**src/rtl/cchw_pkg.sv**
```systemverilog
// Constants and types shared by the filter bank and the bin peak reader.
package cchw_pkg;

  localparam int N_DEF    = 16;
  localparam int BINS_DEF = 24;

  typedef enum logic [1:0] {
    IDLE  = 2'd0,
    SCAN  = 2'd1,
    DRAIN = 2'd2,
    DONE  = 2'd3
  } state_e;

endpackage

```
**src/rtl/bin_peak_reader.sv**
```systemverilog
// Scans the filtered bin store circularly and streams local maxima above a
// threshold over a single-slot valid/ready output.
module bin_peak_reader
  import cchw_pkg::*;
#(
  parameter  int N    = N_DEF,
  parameter  int BINS = BINS_DEF,
  localparam int AW   = $clog2(BINS)
) (
  input  logic                clk,
  input  logic                rst,
  input  logic                start,
  input  logic signed [N-1:0] threshold,
  output logic                rd_en,
  output logic [AW-1:0]       rd_addr,
  input  logic signed [N-1:0] rd_data,
  output logic                peak_valid,
  input  logic                peak_ready,
  output logic [AW-1:0]       peak_bin,
  output logic signed [N-1:0] peak_value,
  output logic                busy,
  output logic                done,
  output state_e              dbg_state
);

  // Handshake: a peak record transfers on any edge where peak_valid && peak_ready;
  // the record is held stable while peak_valid is high and peak_ready is low.

  localparam int NREADS = BINS + 2;
  localparam int CW     = $clog2(NREADS + 1);
  localparam logic [CW-1:0] LAST_RD  = CW'(NREADS);
  localparam logic [CW-1:0] FINAL_IX = CW'(NREADS - 1);
  localparam logic [AW-1:0] TOP_BIN  = AW'(BINS - 1);

  state_e state_q, state_d;
  logic [CW-1:0] rd_cnt_q, rd_cnt_d;
  logic [CW-1:0] arr_cnt_q, arr_cnt_d;
  logic [AW-1:0] rd_addr_q, rd_addr_d;
  logic          rd_vld_q;
  logic signed [N-1:0] thr_q, thr_d;
  logic signed [N-1:0] win_l_q, win_l_d;
  logic signed [N-1:0] win_c_q, win_c_d;
  logic                pv_q, pv_d;
  logic [AW-1:0]       pbin_q, pbin_d;
  logic signed [N-1:0] pval_q, pval_d;

  logic reads_left, eval, last_arr, peak_load, handshake, rd_go;

  // The arriving word is the right neighbour; the two registers hold left and centre.
  assign handshake  = pv_q && peak_ready;
  assign reads_left = rd_cnt_q < LAST_RD;
  assign eval       = rd_vld_q && (arr_cnt_q >= CW'(2));
  assign last_arr   = rd_vld_q && (arr_cnt_q == FINAL_IX);
  assign peak_load  = eval && (win_c_q > thr_q) && (win_c_q > win_l_q)
                      && (win_c_q >= rd_data);
  assign rd_go      = (state_q == SCAN) && reads_left
                      && !(pv_q && !peak_ready) && !peak_load;

  always_comb begin
    state_d   = state_q;
    rd_cnt_d  = rd_cnt_q;
    arr_cnt_d = arr_cnt_q;
    rd_addr_d = rd_addr_q;
    thr_d     = thr_q;
    win_l_d   = win_l_q;
    win_c_d   = win_c_q;
    pv_d      = pv_q;
    pbin_d    = pbin_q;
    pval_d    = pval_q;

    case (state_q)
      IDLE: begin
        if (start) begin
          state_d   = SCAN;
          thr_d     = threshold;
          rd_cnt_d  = '0;
          arr_cnt_d = '0;
          rd_addr_d = TOP_BIN;
        end
      end
      SCAN: begin
        if (last_arr) state_d = (peak_load || (pv_q && !peak_ready)) ? DRAIN : DONE;
      end
      DRAIN: begin
        if (!pv_q || peak_ready) state_d = DONE;
      end
      DONE:    state_d = IDLE;
      default: state_d = IDLE;
    endcase

    // The final read (bin 0 again) leaves the address parked on that bin.
    if (rd_go) begin
      rd_cnt_d = rd_cnt_q + 1'b1;
      if (rd_cnt_q != FINAL_IX) rd_addr_d = (rd_addr_q == TOP_BIN) ? '0 : rd_addr_q + 1'b1;
    end

    if (rd_vld_q) begin
      arr_cnt_d = arr_cnt_q + 1'b1;
      win_l_d   = win_c_q;
      win_c_d   = rd_data;
    end

    if (peak_load) begin
      pv_d   = 1'b1;
      pbin_d = AW'(arr_cnt_q - CW'(2));
      pval_d = win_c_q;
    end else if (handshake) begin
      pv_d = 1'b0;
    end
  end

  always_ff @(posedge clk or negedge rst) begin
    if (!rst) begin
      state_q   <= IDLE;
      rd_cnt_q  <= '0;
      arr_cnt_q <= '0;
      rd_addr_q <= '0;
      rd_vld_q  <= 1'b0;
      thr_q     <= '0;
      win_l_q   <= '0;
      win_c_q   <= '0;
      pv_q      <= 1'b0;
      pbin_q    <= '0;
      pval_q    <= '0;
    end else begin
      state_q   <= state_d;
      rd_cnt_q  <= rd_cnt_d;
      arr_cnt_q <= arr_cnt_d;
      rd_addr_q <= rd_addr_d;
      rd_vld_q  <= rd_go;
      thr_q     <= thr_d;
      win_l_q   <= win_l_d;
      win_c_q   <= win_c_d;
      pv_q      <= pv_d;
      pbin_q    <= pbin_d;
      pval_q    <= pval_d;
    end
  end

  assign rd_en      = rd_go;
  assign rd_addr    = rd_addr_q;
  assign peak_valid = pv_q;
  assign peak_bin   = pbin_q;
  assign peak_value = pval_q;
  assign busy       = (state_q == SCAN) || (state_q == DRAIN);
  assign done       = (state_q == DONE);
  assign dbg_state  = state_q;

endmodule

```
**config.mk**
```make
export PLATFORM = asap7
export DESIGN_NAME = bin_peak_reader
export DESIGN_NICKNAME = d
export VERILOG_FILES = /design/src/rtl/cchw_pkg.sv /design/src/rtl/bin_peak_reader.sv
export SDC_FILE = /design/constraint.sdc
export NUM_CORES = 1
export LEC_CHECK = 0
export BUFFER_PORTS_ARGS = -buffer_cell BUFx2_ASAP7_75t_R
export CORE_MARGIN = 1
export CORE_UTILIZATION = 45
export CORNER = TC
export CTS_BUF_LIST = BUFx4_ASAP7_75t_R BUFx8_ASAP7_75t_R
export DETAILED_ROUTE_END_ITERATION = 8
export GPL_TIMING_DRIVEN = 0
export PLACE_DENSITY_LB_ADDON = 0.05
export SYNTH_ARGS = -nofsm -noshare
export SYNTH_HDL_FRONTEND = slang
export SYNTH_SLANG_ARGS = --single-unit
```
**constraint.sdc**
```tcl
# times in ps, capacitances in fF
create_clock -name clk -period 410 [get_ports clk]
set_input_delay 82 -clock clk [delete_from_list [all_inputs] [get_ports clk]]
set_output_delay 82 -clock clk [all_outputs]
set_load 5 [all_outputs]
```
==> flow_metrics.tcl, run 1 <==
set metrics [dict create \
    status "finished with violations" \
    violations "negative setup slack" \
    path_common_cell "BUFx6f" \
    tightestPinTransition_ps 70.6 \
    insertion_delay_ps 65 \
    rows 48 \
    place_congestion 0.582 \
    initial_utilization_pct 45.9 \
    power_density_nw_per_um2 19600 \
    grtUsageTotal_pct 8.85 \
    portBuffers 67 \
    final_nets 769 \
    critPathMaxFanout 5 \
    grt_max_degree 44 \
    setup_ws_ps -72.2 \
    die-area_um2 230 \
    timing.hold.ws_ps 14.2 \
    ys_seq_area_share_pct 42.8 \
    vias 5530 \
    cts_made_buffers 9 \
    fill_cells 954 \
    synthArstFlopShare_pct 100 \
    num_io_pins 68 \
    crit_path_start "win_c_q[9]" \
    ys_types 44 \
    synth.avg_cell_area_um2 0.144 \
    drive_gt1_share_pct 41.2 \
    core_area_um2 170 \
    irDropWorstVdd_mv 3.86 \
    worst-setup-path-type "flip-flop to output port" \
    cp.arrival_ps 400 \
    h-tree-depth 3 \
    die_w_um 15.2 \
    crit_chain "BUFx6f -> BUFx6f -> XNOR2x2 -> OA21x2 -> AND4x2 -> AND4x1 -> OR3x1 -> OR4x2 -> NAND2x2 -> INVx3 -> BUFx6f" \
    end_kind "output port" \
    hold_violations 0 \
    diodes 0 \
    drt_pass1_iterations 4 \
    synth_flop_cell "DFFASRHQNx1" \
    cts_hold_repair.buffers 0 \
    viasPerCell 6.65 \
    areaGrowthSynthToFinish_pct 20.9 \
    routed_wl_mm 1.61 \
    cts-root-buf "BUFx4" \
    grt_pass1_vias 5157 \
    critical-path-max-stage-delay_ps 61 \
    rsz0062_at_grt "yes" \
    period_needed_ps 482 \
    r2r_setup_slack_ps 7 \
    slew_violations 0 \
    cts_buffer_depth 2 \
    p_leak_nw 65.3 \
    skew_ps 4.67 \
    cap_violations 0 \
    syn-cell-area_um2 78.0 \
    worstPathRequired_ps 328 \
    clock-sinks 88 \
    yosys_warnings 1 \
    slew-limit-headroom_pct 77.9 \
    wl_per_cell_um 1.93 \
    antenna_left 0 \
    critPathLaunchType "flip-flop" \
    min_period_over_period_pct 118 \
    synth_area_leaders "DFFASRHQNx1, OA21x2, AND2x2" \
    critPathSlowestCell "DFFASRHQNx1" \
    r2r_start "win_c_q[9]" \
    setup_violations 1 \
    grt_overflow 0 \
    synthDominantCellAreaShare_pct 42.8 \
    dieHeight_um 15.2 \
    synth_seq_cells 88 \
    synth_top_area_cell "DFFASRHQNx1" \
    grt_pass1_wl_mm 2.58 \
    drc 0 \
    dp_hpwl_mm 1.24 \
    cts.clk_slew.worst_paths_ps 25 \
    preCtsSetupSlack_ps -61.1 \
    cts_tree "done" \
    drtIter0Drc 89 \
    fmax_mhz 2070 \
    hp-class "input port to asynchronous set/reset pin" \
    synthCells 543 \
]
-- kinds of logic (layout without fill, tap and decap cells) --
family	Yosys count	count (layout)	share of synthesized area, %
DFF	88	88	42.8
xor gates and xnor gates	35	35	7.31
AOI/OAI and AO/OA	155	155	22.6
other	1	88	0.0561
and+or+nand+nor	161	161	19.1
buffers and inverters	99	205	7.42
adders and majority gates	4	4	0.673
-- layer usage --
metal,track usage [%],vias up,wire [um]
M7,0,-,0
M6,0,0,0
M5,2.87,2,51
M4,2.07,49,129
M3,17.1,285,763
M2,21.4,3087,663
M1,-,2107,-
-- worst max-delay path: cells and delay by family (launching register included) --
| family | cells | cell delay, ps |
|---|---|---|
| buffers and inverters | 4 | 70 |
| flip-flops | 1 | 61 |
| AO/OA/AOI/OAI | 1 | 18 |
| AND/OR/NAND/NOR | 5 | 149 |
| XOR/XNOR | 1 | 33 |
-- cells in the mapped netlist, types with 2 or more instances --
| cell | number |
|---|---|
| AO21x1 | 42 |
| AO221x1 | 7 |
| AOI21x1 | 5 |
| AO22x1 | 11 |
| OA211x2 | 14 |
| OR4x1 | 7 |
| AO31x2 | 3 |
| OA22x2 | 3 |
| OR2x2 | 8 |
| AOI22x1 | 2 |
| AND3x1 | 10 |
| XNOR2x1 | 6 |
| DFFASRHQNx1 | 88 |
| AOI211x1 | 2 |
| OA21x2 | 43 |
| INVx1 | 71 |
| AO222x2 | 2 |
| NOR3x1 | 3 |
| BUFx3 | 6 |
| OAI21x1 | 8 |
| BUFx6f | 7 |
| XNOR2x2 | 15 |
| NAND2x1 | 42 |
| MAJx2 | 4 |
| AND4x2 | 3 |
| AND4x1 | 5 |
| XOR2x2 | 14 |
| AOI221x1 | 2 |
| NOR2x1 | 20 |
| OAI22x1 | 3 |
| AO21x2 | 5 |
| OR3x1 | 15 |
| BUFx2 | 14 |
| AND2x2 | 43 |
-- placed cells by master, fill, tap and decap left out, drive strengths merged, types with 4 or more instances in the layout --
master	synthesis	layout
NAND2	42	42
AO22	11	11
OR2	8	8
OR3	15	15
AO21	47	47
OR4	8	8
TIEHI	1	88
XNOR2	21	21
XOR2	14	14
AOI21	5	5
MAJ	4	4
INV	71	72
AND3	11	11
OAI21	8	8
DFFASRHQN	88	88
OA21	43	43
OA211	14	14
AND2	43	43
BUF	28	133
NOR2	20	20
AO221	7	7
AND4	8	8
-- final cells by class --
| type | instances | area, um^2 | share of cell area [%] |
|---|---|---|---|
| clock buffer | 13 | 1.40 | 1.48 |
| sequential | 88 | 33.4 | 35.4 |
| tie | 88 | 3.85 | 4.08 |
| inverter | 71 | 3.19 | 3.39 |
| tap | 96 | 2.80 | 2.97 |
| timing repair buffer | 93 | 8.00 | 8.49 |
| buffer | 27 | 2.78 | 2.95 |
| multi-input combinational | 355 | 38.9 | 41.2 |
| clock inverter | 1 | 0.0583 | 0.0618 |
-- per-stage QoR --
stage / utilization (%) / instance area [um^2] / setup TNS (ps) / std cells / total power [W]
2_1_floorplan: - / 81.9 / -4.98 / 630 / 0.00148
3_3_place_gp: 52.7 / 89.6 / -62.8 / 793 / 0.00164
3_5_place_dp: 53.1 / 90.3 / -61.1 / 795 / 0.00165
4_1_cts: 54.7 / 93.0 / -84.3 / 821 / 0.00183
5_1_grt: 55.5 / 94.3 / -90.5 / 832 / 0.00193
6_report: 55.5 / 94.3 / -72.2 / 832 / 0.00185
-- worst paths after layout --
kind	cells after the start	endpoint
setup / recovery	11	rd_en
hold / removal	1	peak_bin[1]
setup reg to reg	13	rd_addr[3]
hold reg to reg	1	peak_bin[0]
max in group asynchronous	3	rd_cnt_q[3]
min in group clk	2	peak_valid
-- power by group --
part / switching, W / leakage (nW) / total, W / internal [W]
Sequential: 0.000112 / 15.5 / 0.000550 / 0.000439
Combinational: 0.000562 / 48.1 / 0.00116 / 0.000599
Clock: 0.0000799 / 1.72 / 0.000141 / 0.0000612
Total: 0.000753 / 65.3 / 0.00185 / 0.00110
-- sequential cells by signal, summed over array words and instances, names as in the netlist --
register and count:
peak_value 16, thr_q 16, dbg_state 2, arr_cnt_q 5, win_l_q 16, win_c_q 16
peak_bin 5, rd_vld_q 1, rd_cnt_q 5, peak_valid 1, rd_addr 5
-- timing repair --
item | CTS | global route
resized for setup | 5 | 9
endpoints found under the setup margin | 5 | 7
setup buffers | 12 | 11
pin swaps | 4 | 12
gates cloned | 0 | 1
hold endpoints to repair | 0 | 0
Power figures use the tool's default switching activity.
==> run 2: changes to the inputs <==
--- a/config.mk
+++ b/config.mk
@@ -12,7 +12,7 @@
 export CTS_BUF_LIST = BUFx4_ASAP7_75t_R BUFx8_ASAP7_75t_R
 export DETAILED_ROUTE_END_ITERATION = 8
 export GPL_TIMING_DRIVEN = 0
-export PLACE_DENSITY_LB_ADDON = 0.05
+export PLACE_DENSITY = 0.68
 export SYNTH_ARGS = -nofsm -noshare
 export SYNTH_HDL_FRONTEND = slang
 export SYNTH_SLANG_ARGS = --single-unit
==> flow_metrics.tcl, run 2 (synthesis results as in run 1) <==
set metrics [dict create \
    switchingPower_w 0.000745 \
    num_io_pins 68 \
    worst-path-buf-inv 3 \
    clock-sinks 88 \
    setup_violations 1 \
    drt_pass1_iterations 4 \
    violations "negative setup slack" \
    finalPower_w 0.00184 \
    end_kind "output port" \
    routed_wl_mm 1.57 \
    switching_share_pct 40.4 \
    crit_chain "BUFx6f -> XNOR2x1 -> OA211x2 -> NAND3x2 -> NOR3x1 -> OR3x1 -> OR4x2 -> NAND2x2 -> INVx3 -> BUFx6f" \
    postPlaceCellArea_um2 90.0 \
    viasPerCell 6.69 \
    rows 48 \
    drtIter0Drc 99 \
    worstPathRequired_ps 328 \
    die_w_um 15.2 \
    p_int_w 0.00110 \
    h-tree-depth 3 \
    cts_tree "done" \
    grt_overflow 0 \
    cp.arrival_ps 404 \
    die-area_um2 230 \
    irDropWorstVdd_mv 4.25 \
    grt_pass1_vias 5215 \
    most-common-layout-cells "DFFASRHQNx1, TIEHIx1, BUFx2, INVx1" \
    critical-path-max-stage-delay_ps 64 \
    min_period_over_period_pct 118 \
    drc 0 \
    grt_pass1_wl_mm 2.53 \
    initial_utilization_pct 45.9 \
    drive_gt1_share_pct 40.3 \
    critPathSlowestCell "DFFASRHQNx1" \
    cts.clk_slew.worst_paths_ps 28 \
    hold_violations 0 \
    slew_violations 0 \
    hp-class "input port to flip-flop" \
    cp_top_family "simple AND/OR/NAND/NOR gates" \
    place_congestion 0.551 \
    period_needed_ps 486 \
    fmax_mhz 2060 \
    grt_max_degree 46 \
    worst-setup-path-type "flip-flop to output port" \
    slew-limit-headroom_pct 55.0 \
    setup_ws_ps -75.6 \
    p_leak_nw 63.4 \
    path_common_cell "BUFx6f" \
    power_density_nw_per_um2 19700 \
    power_frac_seq_pct 29.9 \
    status "finished with violations" \
    design_area_um2 93.4 \
    grtUsageTotal_pct 8.60 \
    antenna_left 0 \
    wl_per_cell_um 1.89 \
    pwr-share-comb_pct 61.8 \
    cts-root-buf "BUFx4" \
    clkPwrFrac_pct 8.4 \
    vias 5524 \
    dp_hpwl_mm 1.20 \
    cts_made_buffers 9 \
    insertion_delay_ps 66 \
    skew_ps 5.19 \
    portBuffers 67 \
    areaGrowthSynthToFinish_pct 19.8 \
    cts_buffer_depth 2 \
    diodes 0 \
    critPathLaunchType "flip-flop" \
    critPathMaxFanout 7 \
    rsz0062_at_grt "yes" \
    dieHeight_um 15.2 \
    cap_violations 0 \
    final_nets 763 \
    cts_hold_repair.buffers 0 \
    tightestPinTransition_ps 144 \
    core_area_um2 170 \
]
## run 2: changes by cell type in the layout (fill, tap and decap cells not counted), sizes merged
cell  delta
BUF      -5
INV      -1
## run 2: final timing paths
kind | start | endpoint | slack (ps) | depth (start not counted)
max | win_c_q[10] | rd_en | -76 | 10
min | peak_ready | peak_valid | 26 | 2
max reg2reg | win_c_q[9] | peak_bin[3] | 7 | 12
min reg2reg | peak_bin[0] | peak_bin[0] | 58 | 1
max in group asynchronous | rst | thr_q[13] | 271 | 2
min in group asynchronous | rst | peak_value[2] | 33 | 1
## run 2: through the flow
stage	util [%]	hold slack, ps	TNS [ps]	setup slack (ps)	std cells
4_1_cts	54.8	25.0	-83.9	-83.9	822
3_5_place_dp	52.9	59.1	-60.8	-60.8	794
2_1_floorplan	-	56.0	-4.98	-4.98	630
5_1_grt	54.9	22.2	-87.1	-86.3	826
6_report	54.9	25.7	-75.6	-75.6	826
3_3_place_gp	52.7	58.1	-61.3	-61.3	793
## run 2: worst register-to-register path, stage delays in order, from the launching register on
cell and delay, ps:
DFFASRHQNx1 64, BUFx6f 24, OA22x2 28, OR4x1 45
AND4x1 25, BUFx3 20, NAND3x1 19, AO31x2 24
AND4x1 31, BUFx3 27, BUFx4f 32, AND3x1 30
AO21x1 16
## run 2: area by class of cell
cell class | instances | area, um^2
repair buffers | 87 | 7.25
flip-flops and latches | 88 | 33.4
plain buffers | 27 | 2.54
clock buffers | 14 | 1.65
tie cells | 88 | 3.85
fillers | 900 | 76.6
well taps | 96 | 2.80
multi-input cells | 355 | 38.8
inverters | 71 | 3.16
## run 2: power by group through the flow
stage                     combinational, W  sequential [W]  clock [W]
after floorplan                   0.000936        0.000547          0
after global placement             0.00107        0.000561          0
after detailed placement           0.00108        0.000563          0
after CTS                          0.00113        0.000550   0.000156
after global routing               0.00119        0.000560   0.000163
final                              0.00114        0.000550   0.000155
## run 2: repair_timing
action / 4_1_cts / 5_1_grt
setup buffers: 14 / 5
pin swaps: 4 / 6
gates resized for setup: 5 / 0
setup endpoints to repair: 5 / 5
gates cloned: 0 / 0
## run 2: metal layers
metal	up-vias	global-route usage (%)	routed length [um]
M1	2091	-	-
M2	3096	20.0	610
M3	303	17.4	765
M4	34	2.17	146
M5	0	2.39	43
M6	0	0	0
M7	-	0	0
==> run 3: changes to the inputs <==
--- a/config.mk
+++ b/config.mk
@@ -5,6 +5,7 @@
 export SDC_FILE = /design/constraint.sdc
 export NUM_CORES = 1
 export LEC_CHECK = 0
+export ABC_AREA = 1
 export BUFFER_PORTS_ARGS = -buffer_cell BUFx2_ASAP7_75t_R
 export CORE_MARGIN = 1
 export CORE_UTILIZATION = 45
==> flow_metrics.tcl, run 3 <==
set metrics [dict create \
    cts.clk_slew.worst_paths_ps 27 \
    cts-root-buf "BUFx4" \
    design_area_um2 103 \
    worst-setup-path-type "flip-flop to output port" \
    ys_types 34 \
    critPathMaxFanout 8 \
    synth.avg_cell_area_um2 0.131 \
    drive_gt1_share_pct 27.6 \
    clock-sinks 88 \
    die_w_um 15.9 \
    synth_seq_cells 88 \
    r2r_start "win_c_q[14]" \
    postPlaceCellArea_um2 98.7 \
    tns_ps -18.6 \
    areaGrowthSynthToFinish_pct 19.6 \
    grt_max_degree 37 \
    yosys_warnings 1 \
    drc 0 \
    synth.most_common_cell "NOR2x1" \
    synthArstFlopShare_pct 100 \
    wl_per_cell_um 1.73 \
    insertion_delay_ps 68 \
    end_kind "output port" \
    routed_wl_mm 1.67 \
    drt_pass1_iterations 3 \
    synth_area_leaders "DFFASRHQNx1, NOR2x1, AO21x1" \
    die-area_um2 251 \
    ys_seq_area_share_pct 38.6 \
    synth_flop_cell "DFFASRHQNx1" \
    cts_tree "done" \
    hp-class "input port to asynchronous set/reset pin" \
    cts_buffer_depth 2 \
    dp_hpwl_mm 1.27 \
    p_leak_nw 96.4 \
    period_needed_ps 429 \
    antenna_left 0 \
    r2r_setup_slack_ps 18 \
    syn-cell-area_um2 86.4 \
    fmax_mhz 2330 \
    cts_made_buffers 9 \
    cap_violations 0 \
    critPathLaunchType "flip-flop" \
    cp.arrival_ps 347 \
    grtUsageTotal_pct 8.34 \
    place_congestion 0.576 \
    dieHeight_um 15.9 \
    tightestPinTransition_ps 70.9 \
    setup_ws_ps -18.6 \
    r2r_cells 14 \
    slew_violations 0 \
    final_nets 893 \
    rsz0062_at_grt "yes" \
    synthDominantCellAreaShare_pct 38.6 \
    rows 51 \
    num_io_pins 68 \
    slew-limit-headroom_pct 77.8 \
    fin_util_pct 54.3 \
    diodes 0 \
    h-tree-depth 3 \
    status "finished with violations" \
    portBuffers 67 \
    mostFrequentLayoutCell "NOR2x1" \
    synth_commonest_cells "NOR2x1, INVx1, AO21x1, DFFASRHQNx1, NAND2x1" \
    initial_utilization_pct 45.4 \
    regArea_um2 33.4 \
    setup_violations 1 \
    grt_pass1_wl_mm 2.67 \
    worstPathRequired_ps 328 \
    timing.hold.ws_ps 13.0 \
    synthCells 659 \
    min_period_over_period_pct 105 \
    skew_ps 5.76 \
    preCtsSetupSlack_ps -19.9 \
    grt_overflow 0 \
    violations "negative setup slack" \
    fill_cells 1055 \
    drtIter0Drc 81 \
    r2r_end "peak_value[11]" \
    viasPerCell 6.21 \
    vias 5988 \
    grt_pass1_vias 5666 \
    multi_input_area_um2 45.5 \
    power_density_nw_per_um2 3400 \
    irDropWorstVdd_mv 1.93 \
    core_area_um2 190 \
    hold_violations 0 \
    synth_top_area_cell "DFFASRHQNx1" \
    most-common-layout-cells "NOR2x1, INVx1, AO21x1, DFFASRHQNx1, TIEHIx1" \
]
-- run 3: critical path: stages, from the launching register on --
cell	delay (ps)
DFFASRHQNx1	63
BUFx6f	26
XOR2x2	39
NOR2x1	15
NAND2x1	17
NOR2x1	13
OAI21x1	14
NAND2x1	12
NAND3x1	23
OAI21x1	19
INVx2	14
BUFx6f	20
-- run 3: metrics by stage --
step	power (W)	instances
global placement	0.000215	915
finish	0.000351	964
CTS	0.000354	955
floorplan	0.000200	746
detailed placement	0.000216	917
global route	0.000363	964
-- run 3: cell families (layout without fill, tap and decap cells) --
kind of cell	count (synthesis)	after routing	synth area share (%)
and+or+nand+nor	235	235	24.2
AOI/OAI and AO/OA	148	148	17.3
buffers and inverters	127	243	8.66
DFF	88	88	38.6
xor gates and xnor gates	59	59	11.0
adders and majority gates	1	1	0.152
other	1	88	0.0506
-- run 3: worst max path at each step --
stage | cells after the start | startpoint | end | slack, ps
floorplan | 10 | win_c_q[14] | rd_en | 32
global placement | 10 | rd_data[7] | rd_en | -23
detailed placement | 10 | rd_data[7] | rd_en | -20
CTS | 11 | win_c_q[7] | rd_en | -22
global route | 11 | win_c_q[13] | rd_en | -35
finish | 11 | win_c_q[6] | rd_en | -19
-- run 3: report_power, final --
part | leakage [nW] | total, W | switching, W | internal, W
Clock | 1.71 | 0.000140 | 0.0000926 | 0.0000474
Combinational | 79.4 | 0.0000349 | 0.0000221 | 0.0000126
Sequential | 15.3 | 0.000176 | 0.000000348 | 0.000176
-- run 3: cell type report --
type	count	area share, %
Buffer	32	3.33
Clock buffer	9	0.889
Clock inverter	7	0.551
Inverter	95	4.09
Multi-Input combinational cell	443	44.0
Sequential cell	88	32.3
Tap cell	102	2.88
Tie cell	88	3.73
Timing Repair Buffer	100	8.17
-- run 3: what timing repair did --
item / 4_1_cts / 5_1_grt
pin swaps: 10 / 15
hold buffers: 0 / 0
setup endpoints to repair: 1 / 1
setup buffers: 22 / 9
gates resized for setup: 7 / 3
-- run 3: per-layer routing --
| metal | vias up | GRT usage, % | routed length (um) |
|---|---|---|---|
| M7 | - | 0 | 0 |
| M5 | 0 | 1.77 | 39 |
| M3 | 275 | 17.6 | 856 |
| M1 | 2343 | - | - |
| M4 | 39 | 2.62 | 137 |
| M2 | 3331 | 18.5 | 635 |
| M6 | 0 | 0 | 0 |
